### config.mk
export PLATFORM = ihp-sg13g2
export DESIGN_NAME = junction_phase_sequencer
export DESIGN_NICKNAME = d
export VERILOG_FILES = /design/src/rtl/junction_phase_sequencer.sv
export SDC_FILE = /design/constraint.sdc
export NUM_CORES = 1
export LEC_CHECK = 0
export ABC_AREA = 0
export BUFFER_PORTS_ARGS = -buffer_cell sg13g2_buf_2
export CAP_MARGIN = 0
export CELL_PAD_IN_SITES_DETAIL_PLACEMENT = 1
export CELL_PAD_IN_SITES_GLOBAL_PLACEMENT = 1
export CORE_UTILIZATION = 37
export CTS_BUF_LIST = sg13g2_buf_16
export DETAILED_ROUTE_END_ITERATION = 16
export GPL_ROUTABILITY_DRIVEN = 1
export MAX_ROUTING_LAYER = Metal4
export PLACE_DENSITY_LB_ADDON = 0.1
export SLEW_MARGIN = 5
export SYNTH_ARGS = -nofsm -noshare
export SYNTH_HDL_FRONTEND = slang
export SYNTH_SLANG_ARGS = --single-unit
export TNS_END_PERCENT = 1
### constraint.sdc
create_clock -name clk -period 1.2 [get_ports clk]
set_input_delay 0.24 -clock clk [delete_from_list [all_inputs] [get_ports clk]]
set_output_delay 0.24 -clock clk [all_outputs]
set_load 0.02 [all_outputs]
### src/rtl/junction_phase_sequencer.sv
// Highway / country-road junction phase scheduler: one shared countdown timer
// walks both light groups through green, yellow and all-red clearance phases.
module junction_phase_sequencer #(
  parameter int TW     = 6,
  parameter int HG_MIN = 20,
  parameter int RG_MAX = 15,
  parameter int YEL    = 3,
  parameter int ALLRED = 1
) (
  input  logic          clk,
  input  logic          rst_n,
  input  logic          tick,
  input  logic          car,
  input  logic          hold,
  output logic [2:0]    light_h,
  output logic [2:0]    light_r,
  output logic [TW-1:0] remaining,
  output logic [2:0]    phase,
  output logic          phase_change
);

  typedef enum logic [2:0] {
    H_GREEN   = 3'd0,
    H_YELLOW  = 3'd1,
    ALLRED_HR = 3'd2,
    R_GREEN   = 3'd3,
    R_YELLOW  = 3'd4,
    ALLRED_RH = 3'd5
  } state_e;

  localparam logic [2:0] GRN = 3'b100;
  localparam logic [2:0] YLW = 3'b010;
  localparam logic [2:0] RED = 3'b001;

  state_e        state_q, state_d;
  logic [TW-1:0] timer_q, timer_d;
  logic          car_pend_q, car_pend_d;
  logic          chg_q;
  logic          adv;

  assign adv = tick & ~hold;

  function automatic logic [TW-1:0] entry_dur(input state_e s);
    case (s)
      H_GREEN:             entry_dur = TW'(HG_MIN);
      H_YELLOW, R_YELLOW:  entry_dur = TW'(YEL);
      R_GREEN:             entry_dur = TW'(RG_MAX);
      default:             entry_dur = TW'(ALLRED);
    endcase
  endfunction

  always_ff @(posedge clk or negedge rst_n) begin
    if (!rst_n) begin
      state_q    <= H_GREEN;
      timer_q    <= TW'(HG_MIN);
      car_pend_q <= 1'b0;
      chg_q      <= 1'b0;
    end else begin
      state_q    <= state_d;
      timer_q    <= timer_d;
      car_pend_q <= car_pend_d;
      chg_q      <= (state_d != state_q);
    end
  end

  // Timed phases leave on the tick that would take the timer from 1 to 0,
  // so each lasts exactly its duration; only H_GREEN can rest at 0.
  always_comb begin
    state_d = state_q;
    case (state_q)
      H_GREEN:   if (car_pend_q && (timer_q == '0 || (timer_q == TW'(1) && adv)))
                   state_d = H_YELLOW;
      H_YELLOW:  if (adv && timer_q == TW'(1)) state_d = ALLRED_HR;
      ALLRED_HR: if (adv && timer_q == TW'(1)) state_d = R_GREEN;
      R_GREEN:   if (adv && (timer_q == TW'(1) || !car)) state_d = R_YELLOW;
      R_YELLOW:  if (adv && timer_q == TW'(1)) state_d = ALLRED_RH;
      ALLRED_RH: if (adv && timer_q == TW'(1)) state_d = H_GREEN;
      default:   state_d = H_GREEN;
    endcase
  end

  always_comb begin
    timer_d = timer_q;
    if (state_d != state_q)
      timer_d = entry_dur(state_d);
    else if (adv && timer_q != '0)
      timer_d = timer_q - TW'(1);
  end

  // Request is consumed by serving the country road; cars seen elsewhere latch.
  assign car_pend_d = (state_q == R_GREEN) ? 1'b0 : (car_pend_q | car);

  always_comb begin
    light_h = RED;
    light_r = RED;
    case (state_q)
      H_GREEN:  light_h = GRN;
      H_YELLOW: light_h = YLW;
      R_GREEN:  light_r = GRN;
      R_YELLOW: light_r = YLW;
      default: ;
    endcase
  end

  assign phase        = state_q;
  assign remaining    = timer_q;
  assign phase_change = chg_q;

endmodule
### After elaboration in Yosys (flattened, before gate mapping)

Cells that the tools add are included.

| storage, ports and cells | value |
|---|---|
| bits in registers | 11 |
| bits in latches | 0 |
| memory bits (writable) | 0 |
| ROM bits | 0 |
| bits of input ports | 5 |
| output and inout bits | 16 |
| logic and storage cells | 44 |
| memories kept | 0 |

| operators by class | value |
|---|---|
| add/sub/neg operators | 1 |
| multipliers | 0 |
| divide/modulo/power cells | 0 |
| order comparisons | 0 |
| equal/unequal tests | 10 |
| shift operators | 0 |
| muxes and demuxes | 13 |
| bitwise logic cells | 3 |
| reductions and logical operators | 13 |

Operator list:

| operator | number |
|---|---|
| 3-bit two-way mux | 6 |
| 3-bit one-hot mux with 6 select lines | 1 |
| 5-bit one-hot mux with 3 select lines | 1 |
| 6-bit two-way mux | 2 |
| 3-bit one-hot mux with 2 select lines | 2 |
| 3-bit by 2-bit equality test with 1-bit output, second input constant | 3 |
| 3-bit equality test, second input constant | 3 |
| 3-bit by 1-bit equality test with 1-bit output, second input constant | 2 |
| 6-bit by 1-bit equality test with 1-bit output, second input constant | 1 |
| 3-bit logical NOT | 2 |
| 6-bit logical NOT | 1 |
| 6-bit nonzero test | 1 |
| 6-bit by 1-bit subtractor with 6-bit output, second input constant | 1 |
| 1-bit logical AND | 4 |
| 3-bit != test | 1 |
| 1-bit logical OR | 2 |
| 2-bit nonzero test | 1 |
| 2-bit OR reduction | 1 |
| 1-bit bitwise AND | 1 |
| 1-bit logical NOT | 1 |
| 1-bit two-way mux | 1 |
| 1-bit inverter | 1 |
| 1-bit bitwise OR | 1 |

### Depth between registers and ports, before layout

Gate-level depths: netlist of run 1.

| logic depth | value |
|---|---|
| depth in word-level cells | 11 |
| gate-level depth with buffers | 8 |
| depth with buffers taken out | 6 |

### Worst setup path after synthesis of run 1

Ideal clock, no wire load.

| path | value |
|---|---|
| path type | reg-to-reg |
| from | register state_q[1] (netlist: phase[1]) |
| to | register timer_q[2] (netlist: remaining[2]) |
| library setup time | 121 ps |
| arrival | 1064 ps |
| data required time | 1079 ps |
| slack | 14 ps |
| cell stages (with the launch flop) | 8 |
| buffers on the path | 1 |
| clock period less this slack | 1186 ps |
| cell sequence | dfrbpq_1 > buf_2 > inv_1 > nand2_1 > nor2_1 > and2_1 > or3_1 > o21ai_1 |

| on the way | value |
|---|---|
| cells in the longest elaborated chain, start to end | 6 |
| elaborated cells between the ends (all ways) | 22 |
| classes of those cells | 9 x eq/ne; 9 x mux; 4 x reduce/logical |

Ends and longest elaborated chain:

| what | line | text |
|---|---|---|
| start, declared | 35 | `state_e state_q, state_d;` |
| start signal, assigned | 59 | `state_q <= state_d;` |
| 3-bit equality test (tied with other cells) | 70 | `case (state_q)` |
| 3-bit one-hot mux with 6 select lines | 70 |  |
| 3-bit by 1-bit equality test with 1-bit output or 3-bit equality test (tied branches) | 44 | `case (s)` |
| 2-bit OR reduction | 44 |  |
| 5-bit one-hot mux with 3 select lines | 44 |  |
| 6-bit two-way mux | 84 | `if (state_d != state_q)` |
| end signal, assigned | 55 | `timer_q <= TW'(HG_MIN);` |
| end signal, assigned | 60 | `timer_q <= timer_d;` |
| end, declared | 36 | `logic [TW-1:0] timer_q, timer_d;` |

Several ways; a longest one is shown, not always the timed one.
A chain may end at the register's enable or synchronous reset.

### Worst setup path in the final report of run 1

| path | value |
|---|---|
| from | register state_q[0] (netlist: phase[0]) |
| to | register timer_q[2] (netlist: remaining[2]) |

Same word-level chain as after synthesis.

==> flow_summary.ini, run 1 <==
[outcome]
status = complete, no violations

[drt]
routed_wl_mm = 3.958
viasPerCell = 5.862
wl_metal4_um = 117
metal3_length_mm = 1.536
detail_route.wl_per_cell_um = 23.70
metal2Wirelength_mm = 2.304
first_iter_violations = 45
drc_errors = 0
firstDrtPassIters = 4
vias = 979
highest_layer = Metal4
ant_nets = 0

[floorplan]
dieArea_um2 = 9837
die_height_um = 99.18
rows = 16
initial_utilization_pct = 39.47
io_pins = 21
die_x_um = 99.18
core_um2 = 3861
taps = 0

[sta]
slew_headroom_pct = 88.59
finalHoldViolations = 0
skew_ns = 0.0009721
setup_viol = 0
drv_fanout = 0
period_needed_ns = 1.127
rsz0062_at_grt = true
fmax_mhz = 887.7
worstMarginPinSlew_ns = 0.2862
maxSlewViolCount = 0
period_share_pct = 93.88

[power_and_ir_drop]
p_leak_uw = 0.1077
power_density_nw_per_um2 = 827.1
peakVddDrop_v = 0.005946

[global_route]
overflow = 0
track_usage_pct = 8.327
first_global_vias = 1026
grt_pass1_wl_mm = 6.400
grt_max_degree = 9
antenna_found_initial = 0

[clock_tree]
root_buffer = buf_16
htreeDepth = 1
cts.clk_slew.worst_paths_ns = 0.02
tritoncts = built
numCtsBuffers = 3
clkSinkCount = 11
clockBufferDepth = 2
clk_latency_ns = 0.12

[logic_synthesis]
synth_cells = 119
ys_ff_latch = 11
syn_area_um2 = 1524
yosysUniqueCellTypes = 23
syn_avg_cell_area_um2 = 12.81
synth_nets = 124
yosysWarnings = 1
yosysSeqAreaShare_pct = 35.36

[critical_path]
cp-end-kind = flop
cp-start-kind = flop
setup.worst_path.class = flop to flop
crit_required_ns = 1.19
crit_fanout = 7
critical_path_arrival_ns = 1.12

[finish]
multi_input_area_um2 = 890.9
stdcell_area_um2 = 2048
ff_latch_area_um2 = 538.9
syn_to_final_growth_pct = 34.40
fill_cells = 289
nets = 173
num_antenna_cells = 0
drive_gt1_share_pct = 23.95
post-route-util_pct = 53.05

[place]
place_area_um2 = 1842
gp_congestion = 0.6706
port_buffers = 20
place_hpwl_mm = 3.181

[hold_path]
hold_class = flop to flop

[job]
maxCapViolCount = 0
path summary, 6_finish.rpt:
kind	startpoint	endpoint	slack, ns	cells past startpoint
setup / recovery	phase[0]	remaining[2]	0.07	6
max in group asynchronous	rst_n	phase_change	0.57	2
setup reg to reg	phase[0]	remaining[2]	0.07	6
hold reg to reg	remaining[5]	remaining[5]	0.30	2
min in group asynchronous	rst_n	phase[0]	0.34	1
hold / removal	remaining[5]	remaining[5]	0.30	2
state kept, by name, summed over array words and instances, names as in the netlist:
register and count:
phase 3, car_pend_q 1, phase_change 1, remaining 6
cell usage in the layout, fill, tap and decap left out, drive strengths merged:
cell type,instances
buf,54
o21ai,16
nor2,16
nor3,14
dfrbpq,11
inv,10
nand3,9
nand2,7
nand2b,7
and2,4
a21oi,4
a22oi,4
xnor2,3
a21o,2
nor4,1
nor2b,1
mux2,1
nand3b,1
or2,1
or3,1
metal layers:
metal | global-route usage, % | up-vias
Metal3 | 7.934 | 16
Metal4 | 0.2033 | 0
Metal5 | - | -
Metal1 | - | 506
Metal2 | 16.97 | 457
cells by family (layout without fill, tap and decap cells):
group | count (synthesis) | count (layout) | share of synthesized area [%]
mux | 1 | 1 | 1.191
buf+inv | 16 | 64 | 7.977
simple gates | 62 | 62 | 36.19
xor+xnor | 3 | 3 | 2.857
compound gates | 26 | 26 | 16.42
flops | 11 | 11 | 35.36
power breakdown:
part           total (uW)  internal, uW  switching, uW
registers             645           605           40.2
clock network         486           366            120
logic                 563           239            324
critical path: stages, from the launching register on:
cell	delay, ns
dfrbpq_1	0.19
nor2_1	0.12
mux2_1	0.18
nand3_1	0.05
nand3_1	0.25
nand2b_1	0.16
o21ai_1	0.04
per-stage QoR:
step / setup slack [ns] / total power [uW] / std cells / setup TNS [ns] / hold WS [ns]
after floorplan: 0.01413 / 959.8 / 119 / 0 / 0.2913
after global placement: -0.01592 / 1169 / 160 / -0.01592 / 0.2858
after detailed placement: -0.07655 / 1186 / 160 / -0.1414 / 0.2984
after CTS: 0.01905 / 1692 / 164 / 0 / 0.3089
after global routing: -0.02875 / 1782 / 167 / -0.06535 / 0.3233
final: 0.07343 / 1694 / 167 / 0 / 0.3028
repair_timing:
item / CTS / global route
setup buffers: 0 / 3
resized for setup: 4 / 8
endpoints found under the setup margin: 2 / 8
pin swaps: 0 / 2
hold buffers: 0 / 0
cell type report:
class	instances	area share (%)
Inverter	9	2.569
Multi-Input combinational cell	92	43.49
Timing Repair Buffer	51	20.73
Clock buffer	3	6.643
Sequential cell	11	26.31
Clock inverter	1	0.2657
Yosys cell counts (all sizes together):
library cell | instances | share of area (%)
nor2 | 16 | 7.6
o21ai | 16 | 9.5
nor3 | 14 | 8.3
dfrbpq | 11 | 35
inv | 9 | 3.2
nand3 | 9 | 5.4
buf | 7 | 4.8
nand2 | 7 | 3.3
nand2b | 7 | 4.9
a21oi | 4 | 2.4
a22oi | 4 | 2.8
and2 | 4 | 2.4
xnor2 | 3 | 2.9
a21o | 2 | 1.7
mux2 | 1 | 1.2
nand3b | 1 | 0.83
nor2b | 1 | 0.60
nor4 | 1 | 1.4
or2 | 1 | 0.60
or3 | 1 | 0.83
Power figures use the tool's default switching activity.
==> inputs of run 2 (changes only) <==
--- a/config.mk
+++ b/config.mk
@@ -8,14 +8,13 @@
 export ABC_AREA = 0
 export BUFFER_PORTS_ARGS = -buffer_cell sg13g2_buf_2
 export CAP_MARGIN = 0
-export CELL_PAD_IN_SITES_DETAIL_PLACEMENT = 1
-export CELL_PAD_IN_SITES_GLOBAL_PLACEMENT = 1
-export CORE_UTILIZATION = 37
+export CORE_AREA = 18 18 81 84
 export CTS_BUF_LIST = sg13g2_buf_16
 export DETAILED_ROUTE_END_ITERATION = 16
+export DIE_AREA = 0 0 99 102
 export GPL_ROUTABILITY_DRIVEN = 1
 export MAX_ROUTING_LAYER = Metal4
-export PLACE_DENSITY_LB_ADDON = 0.1
+export SKIP_LAST_GASP = 1
 export SLEW_MARGIN = 5
 export SYNTH_ARGS = -nofsm -noshare
 export SYNTH_HDL_FRONTEND = slang
==> run 2 against run 1 <==
Sequential cell count stayed put. Design area is 1.9% lower. Worst hold slack better by 0.0097 ns. Non-clock buffer count is 3 lower. Final cell count is 1.8% lower.
==> flow_summary.ini, run 2 (synthesized netlist as in run 1, its figures left out) <==
[finish]
fill_cells = 244
syn_to_final_growth_pct = 31.91
stdcell_area_um2 = 2010
num_antenna_cells = 0
layout_common_cells = 24 x buf_2, 23 x buf_1, 16 x o21ai_1
drive_gt1_share_pct = 21.34
ff_latch_area_um2 = 540.7
mostFrequentLayoutCell = buf_2
largest_reg_flops = 6
nets = 170
instances_no_fill = 164
multi_input_area_um2 = 880.0

[drt]
routed_wl_mm = 3.322
wl_metal4_um = 101
first_iter_violations = 101
detail_route.wl_per_cell_um = 20.26
vias = 924
highest_layer = Metal4
metal2Wirelength_mm = 1.794
firstDrtPassIters = 4
viasPerCell = 5.634
metal3_length_mm = 1.426
ant_nets = 0
drc_errors = 0

[power_and_ir_drop]
peakVddDrop_v = 0.003890
p_leak_uw = 0.1364
power_density_nw_per_um2 = 819.3

[place]
place_area_um2 = 1823
place_inst = 157
place_hpwl_mm = 2.773
gp_congestion = 0.6653
port_buffers = 20

[global_route]
grt_max_degree = 9
track_usage_pct = 7.099
overflow = 0
first_global_vias = 993
antenna_found_initial = 0
grt_pass1_wl_mm = 5.889

[floorplan]
dieArea_um2 = 10100
die_x_um = 99
die_height_um = 102
taps = 0
rows = 17
io_pins = 21
initial_utilization_pct = 38.01
core_um2 = 4010

[critical_path]
crit_fanout = 6
cp-start-kind = flop
critical_path_arrival_ns = 0.90
crit_required_ns = 0.96
cp-end-kind = primary output
setup.worst_path.class = flop to primary output

[sta]
drv_fanout = 0
rsz0062_at_grt = true
skew_ns = 0.0005502
worstMarginPinSlew_ns = 0.2849
finalHoldViolations = 0
setup_viol = 0
period_needed_ns = 1.137
maxSlewViolCount = 0
slew_headroom_pct = 88.64
setup_tns_ns = 0
fmax_mhz = 879.4
period_share_pct = 94.77

[clock_tree]
numCtsBuffers = 3
tritoncts = built
clk_latency_ns = 0.12
root_buffer = buf_16
clkSinkCount = 11
htreeDepth = 1
cts.clk_slew.worst_paths_ns = 0.02
clockBufferDepth = 2
cts_hold_buffers = 0

[hold_path]
hold_class = input port to async pin

[outcome]
status = complete, no violations

[job]
maxCapViolCount = 0
==> run 2: stage by stage <==
stage,total power [uW],setup WS [ns],hold slack [ns],utilization [%]
floorplan,959.8,0.01413,0.2913,-
CTS,1646,0.02469,0.3052,49.00
global placement,1158,-0.008177,0.2944,45.48
global route,1741,-0.02483,0.3155,50.14
finish,1647,0.06281,0.3126,50.14
detailed placement,1162,-0.05108,0.2972,45.48
==> run 2: what timing repair did <==
item | 4_1_cts | 5_1_grt
endpoints found under the setup margin | 0 | 9
resized for setup | 0 | 7
setup buffers | 0 | 3
==> run 2: area by class of cell <==
class | count | share of cell area (%)
multi-input combinational | 92 | 43.77
sequential | 11 | 26.90
timing repair buffer | 48 | 19.86
clock buffer | 3 | 6.769
inverter | 9 | 2.437
clock inverter | 1 | 0.2708
==> run 2: worst paths after layout <==
kind / startpoint / end / slack (ns) / cells past startpoint
max in group asynchronous: rst_n / remaining[3] / 0.60 / 2
worst max-delay path: phase[1] / light_h[2] / 0.06 / 5
worst min-delay path: rst_n / phase[2] / 0.31 / 1
worst min register to register: remaining[5] / remaining[5] / 0.31 / 2
min in group clk: remaining[5] / remaining[5] / 0.31 / 2
worst max register to register: remaining[5] / remaining[1] / 0.09 / 7
==> run 2: report_power, final <==
| group | internal (uW) | switching (uW) |
|---|---|---|
| combinational | 221 | 296 |
| sequential | 607 | 48.9 |
| clock | 366 | 109 |
==> run 2: metal layers <==
layer	GRT usage, %	up-vias
Metal5	-	-
Metal4	0	0
Metal3	7.395	21
Metal2	13.82	398
Metal1	-	505
==> run 2: critical path, cell delays in order, from the launching register on <==
cell and delay, ns:
dfrbpq_1 0.18, buf_1 0.11, inv_1 0.13, nand2_1 0.11, nor2_1 0.11, buf_2 0.13
==> inputs of run 3 (changes only) <==
--- a/config.mk
+++ b/config.mk
@@ -5,15 +5,17 @@
 export SDC_FILE = /design/constraint.sdc
 export NUM_CORES = 1
 export LEC_CHECK = 0
-export ABC_AREA = 0
+export ABC_AREA = 1
 export BUFFER_PORTS_ARGS = -buffer_cell sg13g2_buf_2
 export CAP_MARGIN = 0
-export CORE_AREA = 18 18 81 84
+export CELL_PAD_IN_SITES_DETAIL_PLACEMENT = 1
+export CELL_PAD_IN_SITES_GLOBAL_PLACEMENT = 1
+export CORE_UTILIZATION = 36
 export CTS_BUF_LIST = sg13g2_buf_16
 export DETAILED_ROUTE_END_ITERATION = 16
-export DIE_AREA = 0 0 99 102
 export GPL_ROUTABILITY_DRIVEN = 1
 export MAX_ROUTING_LAYER = Metal4
+export PLACE_DENSITY_LB_ADDON = 0.1
 export SKIP_LAST_GASP = 1
 export SLEW_MARGIN = 5
 export SYNTH_ARGS = -nofsm -noshare
==> run 3 against run 2 <==
The flow now finishes with violations (setup timing). First-iteration DRC count down 19%. Synthesized cell count unchanged. Sequential power increased by 20%. Global-route usage is 1.5 points higher. Die area decreased by 3.7%. Worst hold slack got worse by 0.0041 ns. Final cell count is 15% higher. Critical endpoint is now remaining[2]. Largest cell class unchanged.
==> flow_summary.ini, run 3 <==
[floorplan]
taps = 0
die_x_um = 98.62
core_um2 = 3803
dieArea_um2 = 9725
initial_utilization_pct = 38.31
io_pins = 21
die_height_um = 98.62
rows = 16

[drt]
viasPerCell = 5.138
vias = 966
routed_wl_mm = 3.849
drc_errors = 0
detail_route.wl_per_cell_um = 20.47
ant_nets = 0
first_iter_violations = 82
firstDrtPassIters = 4

[critical_path]
critical_path.max_stage_delay_ns = 0.19
rr_startpoint = remaining[3]
crit_required_ns = 1.20
r2r_slack_ns = -0.08
crit_fanout = 8
cp-start-kind = flop
reg2reg_depth = 12
setup.worst_path.class = flop to flop
crit_top_cell = nand2_2
cp-end-kind = flop
critical_path_arrival_ns = 1.28
cp_cell_sequence = inv_4, nand2_2, nor2_2, nand2_2, nand3_1, buf_1, nand2b_1, o21ai_1, a21oi_2, nand2_2, nand3_1, a21oi_1
crit_slowest_cell = dfrbpq_2
rr_endpoint = remaining[2]

[logic_synthesis]
yosys_most_used_dff = dfrbpq_1
yosys.area.top_type = dfrbpq_1
syn_avg_cell_area_um2 = 12.24
syn_area_um2 = 1457
yosysWarnings = 1
yosys-top-cells-area = dfrbpq_1 37%, nand2_1 10%, inv_1 7.5%, nand2_2 6.7%, nor2_1 6.0%
yosysUniqueCellTypes = 21
ys_ff_latch = 11
synth_top_area_share_pct = 36.99
synthTopCellsByCount = 20 x inv_1, 20 x nand2_1, 12 x nor2_1
synth_nets = 124
synth_cells = 119
yosysSeqAreaShare_pct = 36.99

[place]
place_hpwl_mm = 3.134
port_buffers = 20
post-place-ws_ns = -0.1860
place_area_um2 = 1970
gp_congestion = 0.5569

[power_and_ir_drop]
p_int_uw = 1668
p_comb_share_pct = 53.0
power_density_nw_per_um2 = 1264
pwr-share-seq_pct = 29.0
clockPowerShare_pct = 18.1
p_leak_uw = 0.09384
p_total_uw = 2709
peakVddDrop_v = 0.008726
switching_power_uw = 1041
p_sw_share_pct = 38.43

[sta]
period_share_pct = 106.7
rsz0062_at_grt = true
worstMarginPinSlew_ns = 0.2632
drv_fanout = 0
setup_viol = 7
fmax_mhz = 781.1
period_needed_ns = 1.280
slew_headroom_pct = 89.50
finalHoldViolations = 0
layout_setup_ws_ns = -0.08024
setup_tns_ns = -0.3963
maxSlewViolCount = 0
skew_ns = 0.0003824

[finish]
num_antenna_cells = 0
layout_common_cells = 43 x buf_1, 21 x inv_1, 21 x buf_2
nets = 194
mostFrequentLayoutCell = buf_1
fill_cells = 306
multi_input_area_um2 = 787.5
largest_reg_flops = 6
drive_gt1_share_pct = 29.26
stdcell_area_um2 = 2143
post-route-util_pct = 56.35
ff_latch_area_um2 = 544.3
syn_to_final_growth_pct = 47.07

[job]
maxCapViolCount = 0

[clock_tree]
cts.clk_slew.worst_paths_ns = 0.02
clk_latency_ns = 0.12
clkSinkCount = 11
cts_hold_buffers = 0
root_buffer = buf_16
numCtsBuffers = 3
tritoncts = built
htreeDepth = 1
clockBufferDepth = 2

[global_route]
first_global_vias = 1053
grt_pass1_wl_mm = 6.307
antenna_found_initial = 0
grt_max_degree = 9
track_usage_pct = 8.615
overflow = 0

[hold_path]
hold_class = input port to async pin

[outcome]
violations = setup timing
status = finished, violations left
[run 3: cell types whose count changed in the layout (fill, tap and decap cells not counted), sizes merged, moves of 4 or more]
cell,delta
inv,+16
nor3,-6
a22oi,-4
buf,+17
nand2b,-5
o21ai,-9
nand2,+22
[run 3: cell families (layout without fill, tap and decap cells)]
family / Yosys count / in the layout / synth area share [%]
DFF: 11 / 11 / 36.99
and+or+nand+nor: 65 / 65 / 39.60
buffers and inverters: 25 / 94 / 10.46
AOI/OAI and AO/OA: 15 / 15 / 9.963
xor gates and xnor gates: 3 / 3 / 2.989
[run 3: layout make-up]
cell class,count,area share (%)
multi-input cells,83,36.75
clock buffers,3,6.351
clock inverters,1,0.2540
flip-flops and latches,11,25.40
inverters,25,7.113
repair buffers,65,24.13
[run 3: per-stage QoR]
step | hold slack [ns] | std cells
6_report | 0.3085 | 188
2_1_floorplan | 0.2783 | 119
3_5_place_dp | 0.3151 | 181
3_3_place_gp | 0.2957 | 181
4_1_cts | 0.3039 | 186
5_1_grt | 0.3144 | 188
[run 3: worst max path at each step]
stage | end | from | depth (start not counted) | slack [ns]
global placement | remaining[2] | hold | 15 | -0.12
global route | remaining[2] | remaining[3] | 14 | -0.21
detailed placement | remaining[1] | hold | 13 | -0.19
floorplan | remaining[3] | phase[0] | 11 | -0.05
finish | remaining[2] | remaining[3] | 12 | -0.08
CTS | remaining[3] | remaining[3] | 14 | -0.09
[run 3: power groups by stage]
stage | Sequential (uW) | Clock [uW] | Combinational (uW)
after floorplan | 873 | 0 | 731
after global placement | 782 | 0 | 1360
after detailed placement | 786 | 0 | 1400
after CTS | 786 | 496 | 1450
after global routing | 794 | 511 | 1610
final | 785 | 490 | 1430
[run 3: repair_timing]
action                     in CTS  in global routing
resized for setup               3                  0
pin swaps                       6                  4
setup buffers                   1                  2
setup endpoints to repair       7                  7
[run 3: worst max-delay path, delay by kind of cell (launching register included)]
| family | cells | cell delay (ns) |
|---|---|---|
| AOI/OAI and AO/OA | 3 | 0.30 |
| buffers and inverters | 2 | 0.11 |
| and+or+nand+nor | 7 | 0.56 |
| DFF | 1 | 0.19 |
[run 3: metal layers]
layer	share of wire, %	routed length, um	up-vias	global-route usage [%]
Metal1	-	-	519	-
Metal2	58	2221	430	16.91
Metal3	40	1528	17	8.856
Metal4	2.6	99	0	0
Metal5	0	0	-	-
